==> src/rtl/alu_mul_sequencer_pkg.sv <==
// Shared definitions for the shift-add multiply sequencer.
// Holds the ALUCtrl encodings understood by the shared ALU and the
// sequencer state encoding.
package alu_mul_sequencer_pkg;

    localparam logic [3:0] ALU_AND    = 4'b0000;
    localparam logic [3:0] ALU_OR     = 4'b0001;
    localparam logic [3:0] ALU_ADD    = 4'b0010;
    localparam logic [3:0] ALU_PASSBM = 4'b0011;
    localparam logic [3:0] ALU_SUB    = 4'b0110;
    localparam logic [3:0] ALU_PASSB  = 4'b0111;

    typedef enum logic [1:0] {
        ST_IDLE = 2'd0,
        ST_RUN  = 2'd1,
        ST_DONE = 2'd2
    } seq_state_e;

endpackage

==> src/rtl/alu_mul_sequencer_if.sv <==
// Bundle of the multiply request/response signals and the datapath/ALU
// operand buses that the sequencer sits between.
// master: execute stage plus the external ALU result.
// slave:  the sequencer itself.
interface alu_mul_sequencer_if #(
    parameter int WIDTH = 64
);
    logic             Start;
    logic [WIDTH-1:0] OpA;
    logic [WIDTH-1:0] OpB;
    logic             Busy;
    logic             Done;
    logic [WIDTH-1:0] Product;
    logic             Stall;

    logic [WIDTH-1:0] DpBusA;
    logic [WIDTH-1:0] DpBusB;
    logic [3:0]       DpALUCtrl;

    logic [WIDTH-1:0] AluBusA;
    logic [WIDTH-1:0] AluBusB;
    logic [3:0]       AluCtrl;
    logic [WIDTH-1:0] AluBusW;

    modport master (
        output Start, OpA, OpB,
        output DpBusA, DpBusB, DpALUCtrl,
        output AluBusW,
        input  Busy, Done, Product, Stall,
        input  AluBusA, AluBusB, AluCtrl
    );

    modport slave (
        input  Start, OpA, OpB,
        input  DpBusA, DpBusB, DpALUCtrl,
        input  AluBusW,
        output Busy, Done, Product, Stall,
        output AluBusA, AluBusB, AluCtrl
    );

endinterface

==> src/rtl/alu_mul_sequencer_alu_port_mux.sv <==
// Owner select for the shared ALU operand/control inputs.
// The datapath owns the ALU unless the sequencer is mid-multiply.
module alu_port_mux #(
    parameter int WIDTH = 64
) (
    input  logic             sel_seq,
    input  logic [WIDTH-1:0] dp_bus_a,
    input  logic [WIDTH-1:0] dp_bus_b,
    input  logic [3:0]       dp_ctrl,
    input  logic [WIDTH-1:0] seq_bus_a,
    input  logic [WIDTH-1:0] seq_bus_b,
    input  logic [3:0]       seq_ctrl,
    output logic [WIDTH-1:0] alu_bus_a,
    output logic [WIDTH-1:0] alu_bus_b,
    output logic [3:0]       alu_ctrl
);

    // Combinational passthrough from whichever side currently owns the ALU.
    always_comb begin
        alu_bus_a = dp_bus_a;
        alu_bus_b = dp_bus_b;
        alu_ctrl  = dp_ctrl;
        if (sel_seq) begin
            alu_bus_a = seq_bus_a;
            alu_bus_b = seq_bus_b;
            alu_ctrl  = seq_ctrl;
        end
    end

endmodule

==> src/rtl/alu_mul_sequencer.sv <==
// Unsigned shift-add multiplier that borrows the shared ALU for each add.
// One multiplier bit is retired per RUN cycle; the low WIDTH bits of the
// product are returned and overflow wraps silently.
//
//   state | meaning
//   IDLE  | datapath owns the ALU, waiting for Start
//   RUN   | sequencer owns the ALU, pipeline stalled, one bit per cycle
//   DONE  | Done pulse for one cycle, Product valid, back to IDLE
module alu_mul_sequencer
    import alu_mul_sequencer_pkg::*;
#(
    parameter int         WIDTH      = 64,
    parameter int         EARLY_EXIT = 1,
    parameter logic [3:0] ADD_CODE   = ALU_ADD
) (
    input logic               Clk,
    input logic               Reset,
    alu_mul_sequencer_if.slave bus
);

    // Wide enough to hold WIDTH-1 with headroom, so it never wraps first.
    localparam int CW = $clog2(WIDTH) + 1;

    seq_state_e       state, state_n;
    logic [WIDTH-1:0] acc, acc_n;
    logic [WIDTH-1:0] mcand, mcand_n;
    logic [WIDTH-1:0] mplier, mplier_n;
    logic [WIDTH-1:0] product, product_n;
    logic [CW-1:0]    count, count_n;

    logic [WIDTH-1:0] acc_upd;
    logic [WIDTH-1:0] mplier_shr;
    logic             last_step;
    logic             busy;

    assign busy        = (state == ST_RUN);
    assign bus.Busy    = busy;
    assign bus.Stall   = busy;
    assign bus.Done    = (state == ST_DONE);
    assign bus.Product = product;

    alu_port_mux #(
        .WIDTH (WIDTH)
    ) u_alu_port_mux (
        .sel_seq   (busy),
        .dp_bus_a  (bus.DpBusA),
        .dp_bus_b  (bus.DpBusB),
        .dp_ctrl   (bus.DpALUCtrl),
        .seq_bus_a (acc),
        .seq_bus_b (mcand),
        .seq_ctrl  (ADD_CODE),
        .alu_bus_a (bus.AluBusA),
        .alu_bus_b (bus.AluBusB),
        .alu_ctrl  (bus.AluCtrl)
    );

    // Per-step datapath terms: conditional add via the ALU and exit test.
    always_comb begin
        acc_upd    = acc;
        mplier_shr = mplier >> 1;
        last_step  = 1'b0;
        if (mplier[0]) begin
            acc_upd = bus.AluBusW;
        end
        if (count == CW'(WIDTH - 1)) begin
            last_step = 1'b1;
        end
        if ((EARLY_EXIT != 0) && (mplier_shr == '0)) begin
            last_step = 1'b1;
        end
    end

    // Next-state and next-register values for the sequencer.
    always_comb begin
        state_n   = state;
        acc_n     = acc;
        mcand_n   = mcand;
        mplier_n  = mplier;
        count_n   = count;
        product_n = product;
        case (state)
            ST_IDLE: begin
                if (bus.Start) begin
                    mcand_n  = bus.OpA;
                    mplier_n = bus.OpB;
                    acc_n    = '0;
                    count_n  = '0;
                    if (bus.OpB == '0) begin
                        product_n = '0;
                        state_n   = ST_DONE;
                    end else begin
                        state_n = ST_RUN;
                    end
                end
            end
            ST_RUN: begin
                acc_n    = acc_upd;
                mcand_n  = mcand << 1;
                mplier_n = mplier_shr;
                count_n  = count + CW'(1);
                if (last_step) begin
                    product_n = acc_upd;
                    state_n   = ST_DONE;
                end
            end
            ST_DONE: begin
                state_n = ST_IDLE;
            end
            default: begin
                state_n = ST_IDLE;
            end
        endcase
    end

    // State and datapath registers; reset aborts any multiply in flight.
    always_ff @(posedge Clk) begin
        if (Reset) begin
            state   <= ST_IDLE;
            acc     <= '0;
            mcand   <= '0;
            mplier  <= '0;
            count   <= '0;
            product <= '0;
        end else begin
            state   <= state_n;
            acc     <= acc_n;
            mcand   <= mcand_n;
            mplier  <= mplier_n;
            count   <= count_n;
            product <= product_n;
        end
    end

endmodule

==> src/flat_wrapper.sv <==
// flat-port wrapper written by rule: the top's interface ports become plain ports
module alu_mul_sequencer_flat import alu_mul_sequencer_pkg::*;
#(
    parameter int         WIDTH      = 64,
    parameter int         EARLY_EXIT = 1,
    parameter logic [3:0] ADD_CODE   = ALU_ADD
)
  (Clk, Reset, bus_Start, bus_OpA, bus_OpB, bus_DpBusA, bus_DpBusB, bus_DpALUCtrl, bus_AluBusW, bus_Busy, bus_Done, bus_Product, bus_Stall, bus_AluBusA, bus_AluBusB, bus_AluCtrl);
  alu_mul_sequencer_if #(.WIDTH(WIDTH)) bus_i ();
  input logic Clk;
  input logic Reset;
  input wire logic [$bits(bus_i.Start)-1:0] bus_Start;
  input wire logic [$bits(bus_i.OpA)-1:0] bus_OpA;
  input wire logic [$bits(bus_i.OpB)-1:0] bus_OpB;
  input wire logic [$bits(bus_i.DpBusA)-1:0] bus_DpBusA;
  input wire logic [$bits(bus_i.DpBusB)-1:0] bus_DpBusB;
  input wire logic [$bits(bus_i.DpALUCtrl)-1:0] bus_DpALUCtrl;
  input wire logic [$bits(bus_i.AluBusW)-1:0] bus_AluBusW;
  output wire logic [$bits(bus_i.Busy)-1:0] bus_Busy;
  output wire logic [$bits(bus_i.Done)-1:0] bus_Done;
  output wire logic [$bits(bus_i.Product)-1:0] bus_Product;
  output wire logic [$bits(bus_i.Stall)-1:0] bus_Stall;
  output wire logic [$bits(bus_i.AluBusA)-1:0] bus_AluBusA;
  output wire logic [$bits(bus_i.AluBusB)-1:0] bus_AluBusB;
  output wire logic [$bits(bus_i.AluCtrl)-1:0] bus_AluCtrl;
  assign bus_i.Start = bus_Start;
  assign bus_i.OpA = bus_OpA;
  assign bus_i.OpB = bus_OpB;
  assign bus_i.DpBusA = bus_DpBusA;
  assign bus_i.DpBusB = bus_DpBusB;
  assign bus_i.DpALUCtrl = bus_DpALUCtrl;
  assign bus_i.AluBusW = bus_AluBusW;
  assign bus_Busy = bus_i.Busy;
  assign bus_Done = bus_i.Done;
  assign bus_Product = bus_i.Product;
  assign bus_Stall = bus_i.Stall;
  assign bus_AluBusA = bus_i.AluBusA;
  assign bus_AluBusB = bus_i.AluBusB;
  assign bus_AluCtrl = bus_i.AluCtrl;
  alu_mul_sequencer #(.WIDTH(WIDTH), .EARLY_EXIT(EARLY_EXIT), .ADD_CODE(ADD_CODE)) u_core (.Clk(Clk), .Reset(Reset), .bus(bus_i));
endmodule
==> config.mk <==
export PLATFORM = asap7
export DESIGN_NAME = alu_mul_sequencer_flat
export DESIGN_NICKNAME = d
export VERILOG_FILES = /design/src/rtl/alu_mul_sequencer_pkg.sv /design/src/rtl/alu_mul_sequencer_if.sv /design/src/rtl/alu_mul_sequencer_alu_port_mux.sv /design/src/rtl/alu_mul_sequencer.sv /design/src/flat_wrapper.sv
export SDC_FILE = /design/constraint.sdc
export NUM_CORES = 1
export LEC_CHECK = 0
export BUFFER_PORTS_ARGS = -buffer_cell BUFx2_ASAP7_75t_R
export CORE_MARGIN = 2
export CORE_UTILIZATION = 49
export CORNER = TC
export CTS_CLUSTER_DIAMETER = 30
export DETAILED_ROUTE_END_ITERATION = 8
export PLACE_DENSITY = 0.8
export SETUP_SLACK_MARGIN = 2.0
export SLEW_MARGIN = 40
export SYNTH_ARGS = -nofsm -noshare
export SYNTH_HDL_FRONTEND = slang
export SYNTH_SLANG_ARGS = --single-unit
==> constraint.sdc <==
# times in ps, capacitances in fF
create_clock -name Clk -period 290 [get_ports Clk]
set_input_delay 43.5 -clock Clk [delete_from_list [all_inputs] [get_ports Clk]]
set_output_delay 43.5 -clock Clk [all_outputs]
set_load 5 [all_outputs]
# --- Word-level counts from Yosys, hierarchy flattened ---
# Cells that the tools add are included.
word_totals:
  ff_bits: 265
  latch_bits: 0
  ram_bits: 0
  rom_bits: 0
  in_bits: 327
  output_inout_bits: 199
  word_cells: 42
  n_memories: 0
op_classes:
  addsub: 1
  n_mul: 0
  div_mod_pow: 0
  order_cmp: 0
  eq_ne: 6
  shifts: 0
  n_mux: 22
  bitwise_logic: 0
  n_reduce_logical: 7
ops:
  columns: ["operator", "n"]
  rows:
  - ["$mux W64", 9]
  - ["$pmux W64 S2", 4]
  - ["$logic_not A64 Y1", 2]
  - ["$pmux W7 S2", 1]
  - ["$add A7 B1 Y7 const B", 1]
  - ["$eq A7 B6 Y1 const B", 1]
  - ["$mux W7", 1]
  - ["$mux W2", 3]
  - ["$mux W4", 1]
  - ["$ne A2 B1 Y1 const B", 2]
  - ["$pmux W2 S2", 1]
  - ["$reduce_and A2 Y1", 2]
  - ["$reduce_and A4 Y1", 1]
  - ["$eq A2 B1 Y1 const B", 1]
  - ["$eq A2 B2 Y1 const B", 1]
  - ["$logic_not A2 Y1", 1]
  - ["$mux W1", 2]
  - ["$ne A2 B2 Y1 const B", 1]
  - ["$reduce_bool A2 Y1", 1]

# --- Depth between registers and ports, before layout ---
# Gate-level depths: netlist (run 1).
depth:
  depth_word: 5
  ltp_mapped: 10
  ltp_nobuf: 7

# --- By module ---
# A second synthesis (run 1) with hierarchy kept.
hier_totals:
  hier_cells: 1945
  hier_area_um2: 234.636
by_module_without_submodules:
  columns: ["mod", "instances", "cells_per_inst", "area_per_inst_um2", "seq_area_each_um2"]
  rows:
  - ["alu_mul_sequencer", 1, 1652, 207.051, 77.274]
  - ["alu_port_mux", 1, 293, 27.585, 0.000]

# --- Worst setup path before layout (run 1) ---
# No wires, ideal clock.
synth_path:
  path_type: "reg-to-output"
  startpoint: "register u_core.state[0]"
  endpoint: "output bus_AluBusA[46]"
  arrival_ps: 291.4
  t_required_ps: 246.5
  path_slack_ps: -44.9
  path_stages_with_launch: 9
  n_path_buf: 5
  cell_sequence: "DFFHQNx1 > BUFx2 > INVx1 > NAND2x1 > BUFx2 > BUFx2 > BUFx2 > BUFx2 > AO21x1"
synth_via:
  elab_chain_len: 2
synth_lines:
  columns: ["item", "line", "rtl"]
  rows:
  - ["start, declared", "alu_mul_sequencer.sv:24", "seq_state_e state, state_n;"]
  - ["start signal, assigned", "alu_mul_sequencer.sv:125", "state <= state_n;"]
  - ["$eq A2 B1 Y1", "alu_mul_sequencer.sv:36", "assign busy = (state == ST_RUN);"]
  - ["$mux W64", "alu_mul_sequencer_alu_port_mux.sv:23", "if (sel_seq) begin"]
  - ["end, declared", "flat_wrapper.sv:23", "output wire logic [$bits(bus_i.AluBusA)-1:0] bus_AluBusA;"]
# No other way between the ends.

# --- Final worst setup path (run 1) ---
layout_path:
  startpoint: "register u_core.state[1]"
  endpoint: "output bus_AluBusB[15]"
layout_via:
  elab_chain_len: 2
layout_lines:
  columns: ["item", "line", "rtl"]
  rows:
  - ["$eq A2 B1 Y1", "alu_mul_sequencer.sv:36", null]
  - ["$mux W64", "alu_mul_sequencer_alu_port_mux.sv:23", null]
  - ["end, declared", "flat_wrapper.sv:24", "output wire logic [$bits(bus_i.AluBusB)-1:0] bus_AluBusB;"]
# No other way between the ends.

==> results of run 1 <==
## routing by layer
layer  wire (microns)  track usage (%)  up-vias
M3               3231            21.82     1570
M2               2514            26.13    10630
M6                  0                0        0
M5                478            4.943        0
M1                  -                -     7421
M4               1031            5.413      295
M7                  0                0        -
## worst max-delay path, stage by stage (launching register included)
cell and delay, ps:
DFFHQNx3 78, NAND2x2 26, BUFx6f 29, BUFx12f 28, NOR2x1 17, AO21x2 28, BUFx3 23
## kinds of logic (layout without fill, tap and decap cells)
logic type | count (synthesis) | in the layout | share of synthesized area, %
buf+inv | 330 | 932 | 9.024
compound gates | 659 | 659 | 35.45
simple gates | 509 | 509 | 21.80
flops | 265 | 265 | 33.73
## registers in the layout, indices dropped and copies added (netlist names)
name,flops
u_core.acc,64
u_core.bus.Product,64
u_core.mcand,64
u_core.mplier,64
u_core.count,7
u_core.state,2
## Yosys cell counts (7+ instances only)
master	n	area share, %
BUFx2	166	5.3
AO21x1	200	7.6
AND2x2	136	5.2
AO31x2	64	6.5
OR4x1	10	0.45
AND5x1	7	0.36
AND4x1	12	0.53
AOI211x1	63	4.8
INVx1	142	2.7
DFFHQNx1	265	34
OR5x1	8	0.41
NOR2x1	68	2.6
OA21x2	68	3.0
NAND3x1	64	4.5
BUFx3	12	0.46
AOI21x1	67	3.4
AND3x1	66	2.5
AO32x1	66	3.4
OA211x2	127	6.5
NAND2x1	131	5.0
## timing repair
item	4_1_cts	5_1_grt
setup buffers	4	27
endpoints found under the hold margin	20	1
gates cloned	3	30
endpoints found under the setup margin	257	291
resized for setup	120	297
hold buffers	2	1
pin swaps	1	26
## metrics by stage
step	setup TNS (ps)	worst slack, ps
floorplan	-267.9	-7.919
global placement	-1961	-33.50
detailed placement	-2102	-36.16
CTS	-11099	-82.84
global route	-20135	-94.29
finish	-15414	-81.30
## cell type report
| class | count | area [sq um] |
|---|---|---|
| inverters | 142 | 6.357 |
| multi-input cells | 1168 | 135.1 |
| clock buffers | 26 | 6.561 |
| flip-flops and latches | 265 | 77.32 |
| well taps | 158 | 4.607 |
| clock inverters | 2 | 0.1458 |
| fillers | 2108 | 150.2 |
| repair buffers | 762 | 79.33 |
## power by group through the flow
| stage | sequential, W | combinational (W) | clock [W] |
|---|---|---|---|
| floorplan | 0.00127 | 0.000706 | 0 |
| global placement | 0.00127 | 0.000955 | 0 |
| detailed placement | 0.00127 | 0.000965 | 0 |
| CTS | 0.00124 | 0.00101 | 0.000869 |
| global route | 0.00124 | 0.00118 | 0.000900 |
| finish | 0.00124 | 0.00114 | 0.000866 |
## worst paths after layout
path	cells after the start	to	start
min reg2reg	1	u_core.mplier[21]	u_core.mplier[22]
max reg2reg	11	u_core.bus.Product[9]	u_core.state[1]
min	4	u_core.mplier[31]	bus_OpB[31]
max	6	bus_AluBusB[15]	u_core.state[1]
==> impl_results.md, run 1 <==
- First drt pass iteration count: 4
- Routed Antenna Nets: 0
- Power share of the clock group: 26.7%
- Post-synth ARST share: 0%
- Cell Count, Final, Fillers Out: 2523
- Clock skew: 8.324 ps
- Tcrit/Tclk final: 128.0%
- P_int: 0.002228 W
- Drt total wl: 7255 microns
- P_sw: 0.001021 W
- Hold Vio Cnt, Final: 0
- # DRC: 0
- Root buffer cell: BUFx8
- Initial Util: between 40% and 50%
- Sink Count: 265
- Crit path max fanout: 17
- Max clock buf depth: 3
- Leak: 307.2 nW
- Mapped cell area: 229.1 sq um
- Clock transition at path regs: 17 ps
- Dpl hpwl: about 5300 microns
- Core Footprint: 459.6 sq um
- Sequential fraction of the synthesis area: 33.73%
- Worst EP required: about 250 ps
- Cells after Synth: 1763
- Share of post-route cells with drive strength above 1: between 50% and 60%
- R2r setup slk: -44 ps
- Final Instance Area: 309.4 sq um
- VDD IR max: 7883 uV
- First-pass GRT wire length: about 10000 microns
- Syn Nets: 2090
- Yosys warning total: 1
- Library cells used by synthesis: 26
- Largest net degree at the start of global routing: 127
- Crit Path Class: reg -> out
- Hold Crit Class: in -> reg
- Port Buffers: 525
- Design Power: 0.003249 W
- Worst slew margin relative to its limit: between 40 and 50%
- H-Tree Level Count: 1
- F_max: 2693 MHz
- Via Count: 19.92k
- Setup Viol. Count Final: 399
- Outcome: complete, but fails checks
- Final core utilization: 67.33%
- Sw frac: 31.42%
- Part of the power in registers: approximately two fifths
- Final WS setup: -81.30 ps
- Worst-margin pin slew: ~180 ps
- Most common cell after layout, fill and taps aside: BUFx2
- RSZ-0062 raised after global routing: true
- Die area: roughly 660 sq um
- Diode count: 0
- Critical Path End Type: output port
- GR Overflow Total: 0
- Die Ht: 25.62 microns
- Commonest non-fill, non-tap cells in the layout: BUFx2, DFFHQNx1, BUFx3
- I/O pins: approximately 530
- WL/cell: 2.876 microns
- Placed instance count: 2428
- Seq cells post-synth: 265
- Vias in the first global route: 17.97k
- Average vias per placed instance: 7.893
- Die width: 25.62 microns
- Final net count: 2682
- Worst-skew pair later-pin latency: 86 ps
- Total track usage: 11.83%
- Initial DRC count: approximately 500
- Cts bufs inserted: 16
- PD cells: 10500 nW/um^2
- Failing checks: negative setup slack
- Placer Congestion: 0.6201
- CP startpoint kind: register
- Final min period: around 370 ps
- Crit path DAT: 328 ps
- CTS tree: built
- Primary FF master, synth: DFFHQNx1
- Layout area overhead: 35.05%
- Max_cap viols: 0
- Fin. max-slew vios: 0
- Post-DP Area: between 200 and 300 sq um
- Min Hold Slack: 4.839 ps
- # rows: 79
- Combinational cell fraction of total power: a little over a third
- Synth Area per Inst: around 0.13 sq um
Power figures use the tool's default switching activity.
==> inputs of run 2 (changes only) <==
Settings changed: CORE_MARGIN 2 to unset.
==> run 2 against run 1 <==
  * The flow still finishes with violations (negative setup slack)
  * Non-clock buffer count fell by 42
  * Utilization fell by 2.6 points
  * Die area fell by 15%
  * Worst hold slack got worse by 1.3 ps
  * Clock skew rose by 2.8 ps
  * Count of clock-buffer cells in the layout fell by 4
  * Via count fell by 2.3%
  * First-iteration DRC count rose by 1.6%
  * Final area fell by 3.9%
  * Flip-flop and latch count did not move
  * Critical path type unchanged
  * Largest cell class unchanged
==> impl_results.md, run 2 (same netlist as run 1, synthesis figures left out) <==
- Diode count: 0
- # rows: 79
- First drt pass iteration count: 4
- FF/Latch Area: 77.32 sq um
- Cts bufs inserted: 16
- Worst slew margin relative to its limit: 54.62%
- Dpl hpwl: roughly 4600 microns
- PD cells: 10810 nW/um^2
- Clock transition at path regs: 18 ps
- Crit path max fanout: 52
- Max_cap viols: 0
- Failing checks: negative setup slack
- Die width: 23.62 microns
- Final net count: 2640
- GR Overflow Total: 0
- # DRC: 0
- Crit-path cells: BUFx3 -> BUFx10 -> AND3x1 -> AO21x2 -> BUFx2
- Crit-path leading delay family: buffers and inverters
- Max clock buf depth: 3
- Outcome: complete, but fails checks
- Crit path DAT: 338 ps
- Layout area overhead: 29.81%
- Setup Viol. Count Final: 275
- Drt total wl: approximately 6400 microns
- Reg2reg path depth: 5
- Root buffer cell: BUFx8
- Final min period: roughly 380 ps
- Design Power: 0.003214 W
- Die area: 558.0 sq um
- Crit Path Class: reg -> out
- H-Tree Level Count: 1
- Hold Crit Depth: 4
- Fin. max-slew vios: 0
- Initial Util: 49.85%
- Area of the multi-input gates: 134.0 sq um
- Tcrit/Tclk final: 131.6%
- Placer Congestion: 0.5997
- Total track usage: between 10% and 20%
- Min Hold Slack: about 3.6 ps
- CP startpoint kind: register
- Hold Crit Class: in -> reg
- Levels on crit path: 5
- Worst EP required: approximately 250 ps
- Via Count: 19.46k
- Critical Path End Type: output port
- F_max: between 2000 and 3000 MHz
- First-pass GRT wire length: 9638 microns
- Worst-margin pin slew: approximately 150 ps
- Core Footprint: about 460 sq um
- Routed Antenna Nets: 0
- Hold Vio Cnt, Final: 0
- RSZ-0062 raised after global routing: true
- Worst-skew pair later-pin latency: 88 ps
- Average vias per placed instance: about 7.8
- Sink Count: approximately 270
- Post-place setup slack: -35.84 ps
- Commonest non-fill, non-tap cells in the layout: BUFx2, DFFHQNx1, INVx1
- R2r setup slk: -36 ps
- Slowest-stage cell, CP: DFFHQNx3
- I/O pins: 526
- Slowest cell delay on critical path: 74 ps
- Vias in the first global route: 18.25k
- Clock skew: 11.14 ps
- Port Buffers: around 530
- Worst Path Buf+Inv: 3
- VDD IR max: 5897 uV
- Die Ht: 23.62 microns
- Most common cell after layout, fill and taps aside: BUFx2
- CTS tree: built
- Setup TNS: -13285 ps
- Layout fillers: around 2.1k
- Share of post-route cells with drive strength above 1: between 50 and 60%
- Initial DRC count: 494
- Largest net degree at the start of global routing: 134
- Leak: around 280 nW
- Final WS setup: -91.62 ps
- WL/cell: 2.594 microns
==> run 2: changes by cell type in the layout (fill, tap and decap cells not counted), moves of 2 or more <==
cell | previous run | this run
BUFx4 | 8 | 5
BUFx4f | 18 | 36
BUFx12f | 68 | 13
NOR2x1 | 47 | 51
BUFx2 | 433 | 440
BUFx6f | 95 | 79
AND2x2 | 133 | 135
NAND2x2 | 9 | 1
AND2x4 | 3 | 1
NAND2x1 | 122 | 130
BUFx24 | 2 | 9
NOR2x2 | 21 | 17
BUFx3 | 140 | 135
==> run 2: power breakdown <==
group	internal (W)	switching (W)	total [W]	leakage, nW
Clock	0.000507	0.000400	0.000908	11.1
Combinational	0.000516	0.000553	0.00107	214
Sequential	0.00118	0.0000532	0.00124	59.2
==> run 2: worst min-delay path, stage by stage <==
cell and delay (ps):
BUFx2 16, NAND2x1 11, OA211x2 24, AOI211x1 9
==> run 2: final cells by class <==
cell class / count / area share, %
Multi-Input combinational cell: 1168 / 45.06
Sequential cell: 265 / 26.00
Timing Repair Buffer: 720 / 22.74
Clock buffer: 22 / 2.265
Inverter: 142 / 2.172
Tap cell: 158 / 1.549
Clock inverter: 5 / 0.2157
==> run 2: what timing repair did <==
action                                  in CTS  in global routing
pin swaps                                    4                  5
endpoints found under the setup margin     264                285
resized for setup                          200                 54
endpoints found under the hold margin        0                  4
hold buffers                                 0                  4
setup buffers                               14                  0
gates cloned                                12                  0
==> run 2: final timing paths <==
check | startpoint | to
hold / removal | bus_OpB[31] | u_core.mplier[31]
setup reg to reg | u_core.state[1] | u_core.mplier[25]
hold reg to reg | u_core.mplier[6] | u_core.mplier[5]
setup / recovery | u_core.state[1] | bus_AluBusA[38]
==> run 2: through the flow <==
step	util, %	std cells	instance area, sq um
floorplan	-	1763	232.4
global route	64.72	2480	297.4
global placement	60.60	2423	278.5
finish	64.72	2480	297.4
CTS	64.20	2476	295.1
detailed placement	60.60	2423	278.5
==> run 2: layer usage <==
metal  up-vias  part of all wire [%]  GRT usage [%]  routed length [microns]
M7           -                     0              0                        0
M6           0                     0              0                        0
M5           0                   5.4          4.175                      347
M4         289                    13          4.568                      833
M3        1528                    46          25.40                     2969
M2       10300                    35          30.44                     2282
M1        7337                     -              -                        -
==> inputs of run 3 (changes only) <==
Settings changed: CORE_UTILIZATION 49 to 54, PLACE_DENSITY 0.8 to 0.83.
Clock period 290 ps to 420 ps, I/O delays scaled along.
==> run 3 against run 2 <==
  * The flow still finishes with violations (negative setup slack)
  * Die area is 8.5% lower
  * Sequential power is 31% lower
  * Flip-flop and latch count stayed put
  * Utilization is 2.6 points higher
  * Non-clock buffer count is 126 lower
  * Critical path type unchanged
==> impl_results.md, run 3 (same netlist as run 1, synthesis figures left out) <==
- Die width: 22.60 microns
- CP startpoint kind: register
- Most common cell after layout, fill and taps aside: BUFx2
- Port Buffers: 525
- Post-DP Area: 262.3 sq um
- Reg2reg path depth: 7
- H-Tree Level Count: 2
- Worst EP required: 357 ps
- Post-place setup slack: 60.68 ps
- Final min period: between 400 and 500 ps
- Largest net degree at the start of global routing: between 100 and 150
- First drt pass iteration count: 4
- Final net count: 2532
- Final WS setup: -9.453 ps
- Diode count: 0
- Crit Path Class: reg -> out
- Vias in the first global route: 17.40k
- Max_cap viols: 0
- Hold Crit Class: in -> reg
- Die Ht: 22.60 microns
- Clock skew: 8.102 ps
- R2r setup slk: 48 ps
- Core Footprint: 415.5 sq um
- CTS tree: built
- FF-to-FF Start: u_core.state[1]
- VDD IR max: 2814 uV
- Drt total wl: 6141 microns
- Share of post-route cells with drive strength above 1: 48.14%
- Final Instance Area: 279.7 sq um
- Sink Count: 265
- Worst-margin pin slew: 202.4 ps
- Average vias per placed instance: 7.913
- I/O pins: around 530
- Dpl hpwl: 4246 microns
- # rows: 75
- Critical Path End Type: output port
- Area of the multi-input gates: 132.0 sq um
- FF/Latch Area: 77.32 sq um
- Crit path max fanout: 63
- WL/cell: 2.581 microns
- Crit path DAT: between 300 and 400 ps
- Clock transition at path regs: around 16 ps
- # DRC: 0
- F_max: 2329 MHz
- PD cells: around 7600 nW/um^2
- Hold wc startpoint: bus_OpB[63]
- Worst slew margin relative to its limit: 36.76%
- Hold Crit Depth: 3
- Routed Antenna Nets: 0
- Worst-skew pair later-pin latency: a little under 100 ps
- Failing checks: negative setup slack
- Initial Util: 55.14%
- First-pass GRT wire length: about 8900 microns
- RSZ-0062 raised after global routing: true
- Outcome: complete, but fails checks
- Hold EP: u_core.mplier[63]
- Initial DRC count: 606
- Fin. max-slew vios: 0
- Setup Viol. Count Final: 22
- Root buffer cell: BUFx4
- Cts bufs inserted: 34
- Hold Vio Cnt, Final: 0
- Layout fillers: between 1.5k and 2k
- Max clock buf depth: 3
- Tcrit/Tclk final: 102.3%
- Die area: between 500 and 600 sq um
- Total track usage: 13.18%
- Commonest non-fill, non-tap cells in the layout: BUFx2, DFFHQNx1, AO21x1
- Crit Reg-Reg Endpoint: u_core.bus.Product[28]
- Layout area overhead: 22.10%
- Placer Congestion: just over 0.6
- Leak: about 250 nW
- GR Overflow Total: 0
- Via Count: around 19k
==> run 3: cell count changes in the layout (fill, tap and decap cells not counted), sizes merged <==
cell,before,now
BUF,742,651
CKINVDC,1,0
INV,146,145
==> run 3: metal layers <==
metal / GRT usage (%) / vias to the layer above / wire, microns
M2: 29.27 / 9863 / 2081
M3: 24.31 / 1494 / 2757
M7: 0 / - / 0
M1: - / 7136 / -
M6: 0 / 0 / 0
M4: 5.901 / 333 / 901
M5: 5.548 / 0 / 401
==> run 3: worst max-delay path: stages (launching register included) <==
cell and delay [ps]:
DFFHQNx3 82, BUFx16f 36, BUFx24 49, AND3x1 20
AO21x1 26, BUFx3 25
==> run 3: what timing repair did <==
action                                  in CTS  in global routing
resized for setup                           17                 58
setup buffers                                0                  5
endpoints found under the hold margin        3                  0
gates cloned                                 0                 18
hold buffers                                 1                  0
pin swaps                                    0                  2
endpoints found under the setup margin     116                110
==> run 3: cell type report <==
| class | instances | area share [%] |
|---|---|---|
| sequential | 265 | 27.64 |
| clock buffer | 57 | 2.898 |
| clock inverter | 3 | 0.08860 |
| inverter | 142 | 2.267 |
| tap | 150 | 1.564 |
| multi-input combinational | 1168 | 47.17 |
| timing repair buffer | 594 | 18.37 |
==> run 3: worst max path at each step <==
stage / to / depth (start not counted) / slack (ps) / from
floorplan: bus_AluBusA[46] / 8 / 66 / u_core.state[0]
global placement: u_core.bus.Product[24] / 8 / 62 / bus_OpB[45]
detailed placement: u_core.bus.Product[28] / 8 / 61 / bus_OpB[45]
CTS: bus_AluBusB[19] / 6 / 0.07 / u_core.state[1]
global route: bus_AluBusA[5] / 5 / -10 / u_core.state[1]
finish: bus_AluBusA[5] / 5 / -9 / u_core.state[1]
==> run 3: report_power, final <==
part | switching, W | internal (W) | total (W)
combinational | 0.000358 | 0.000280 | 0.000639
clock | 0.000277 | 0.000355 | 0.000632
sequential | 0.0000406 | 0.000820 | 0.000861
==> run 3: through the flow <==
step	utilization (%)	cells	hold slack (ps)	power [W]	TNS, ps
floorplan	-	1763	57.94	0.001342	0
global placement	63.12	2291	56.96	0.001466	0
finish	67.32	2379	9.078	0.002132	-57.73
global route	67.32	2379	2.214	0.002184	-215.0
CTS	65.27	2352	4.449	0.002089	0
detailed placement	63.12	2291	57.60	0.001472	0
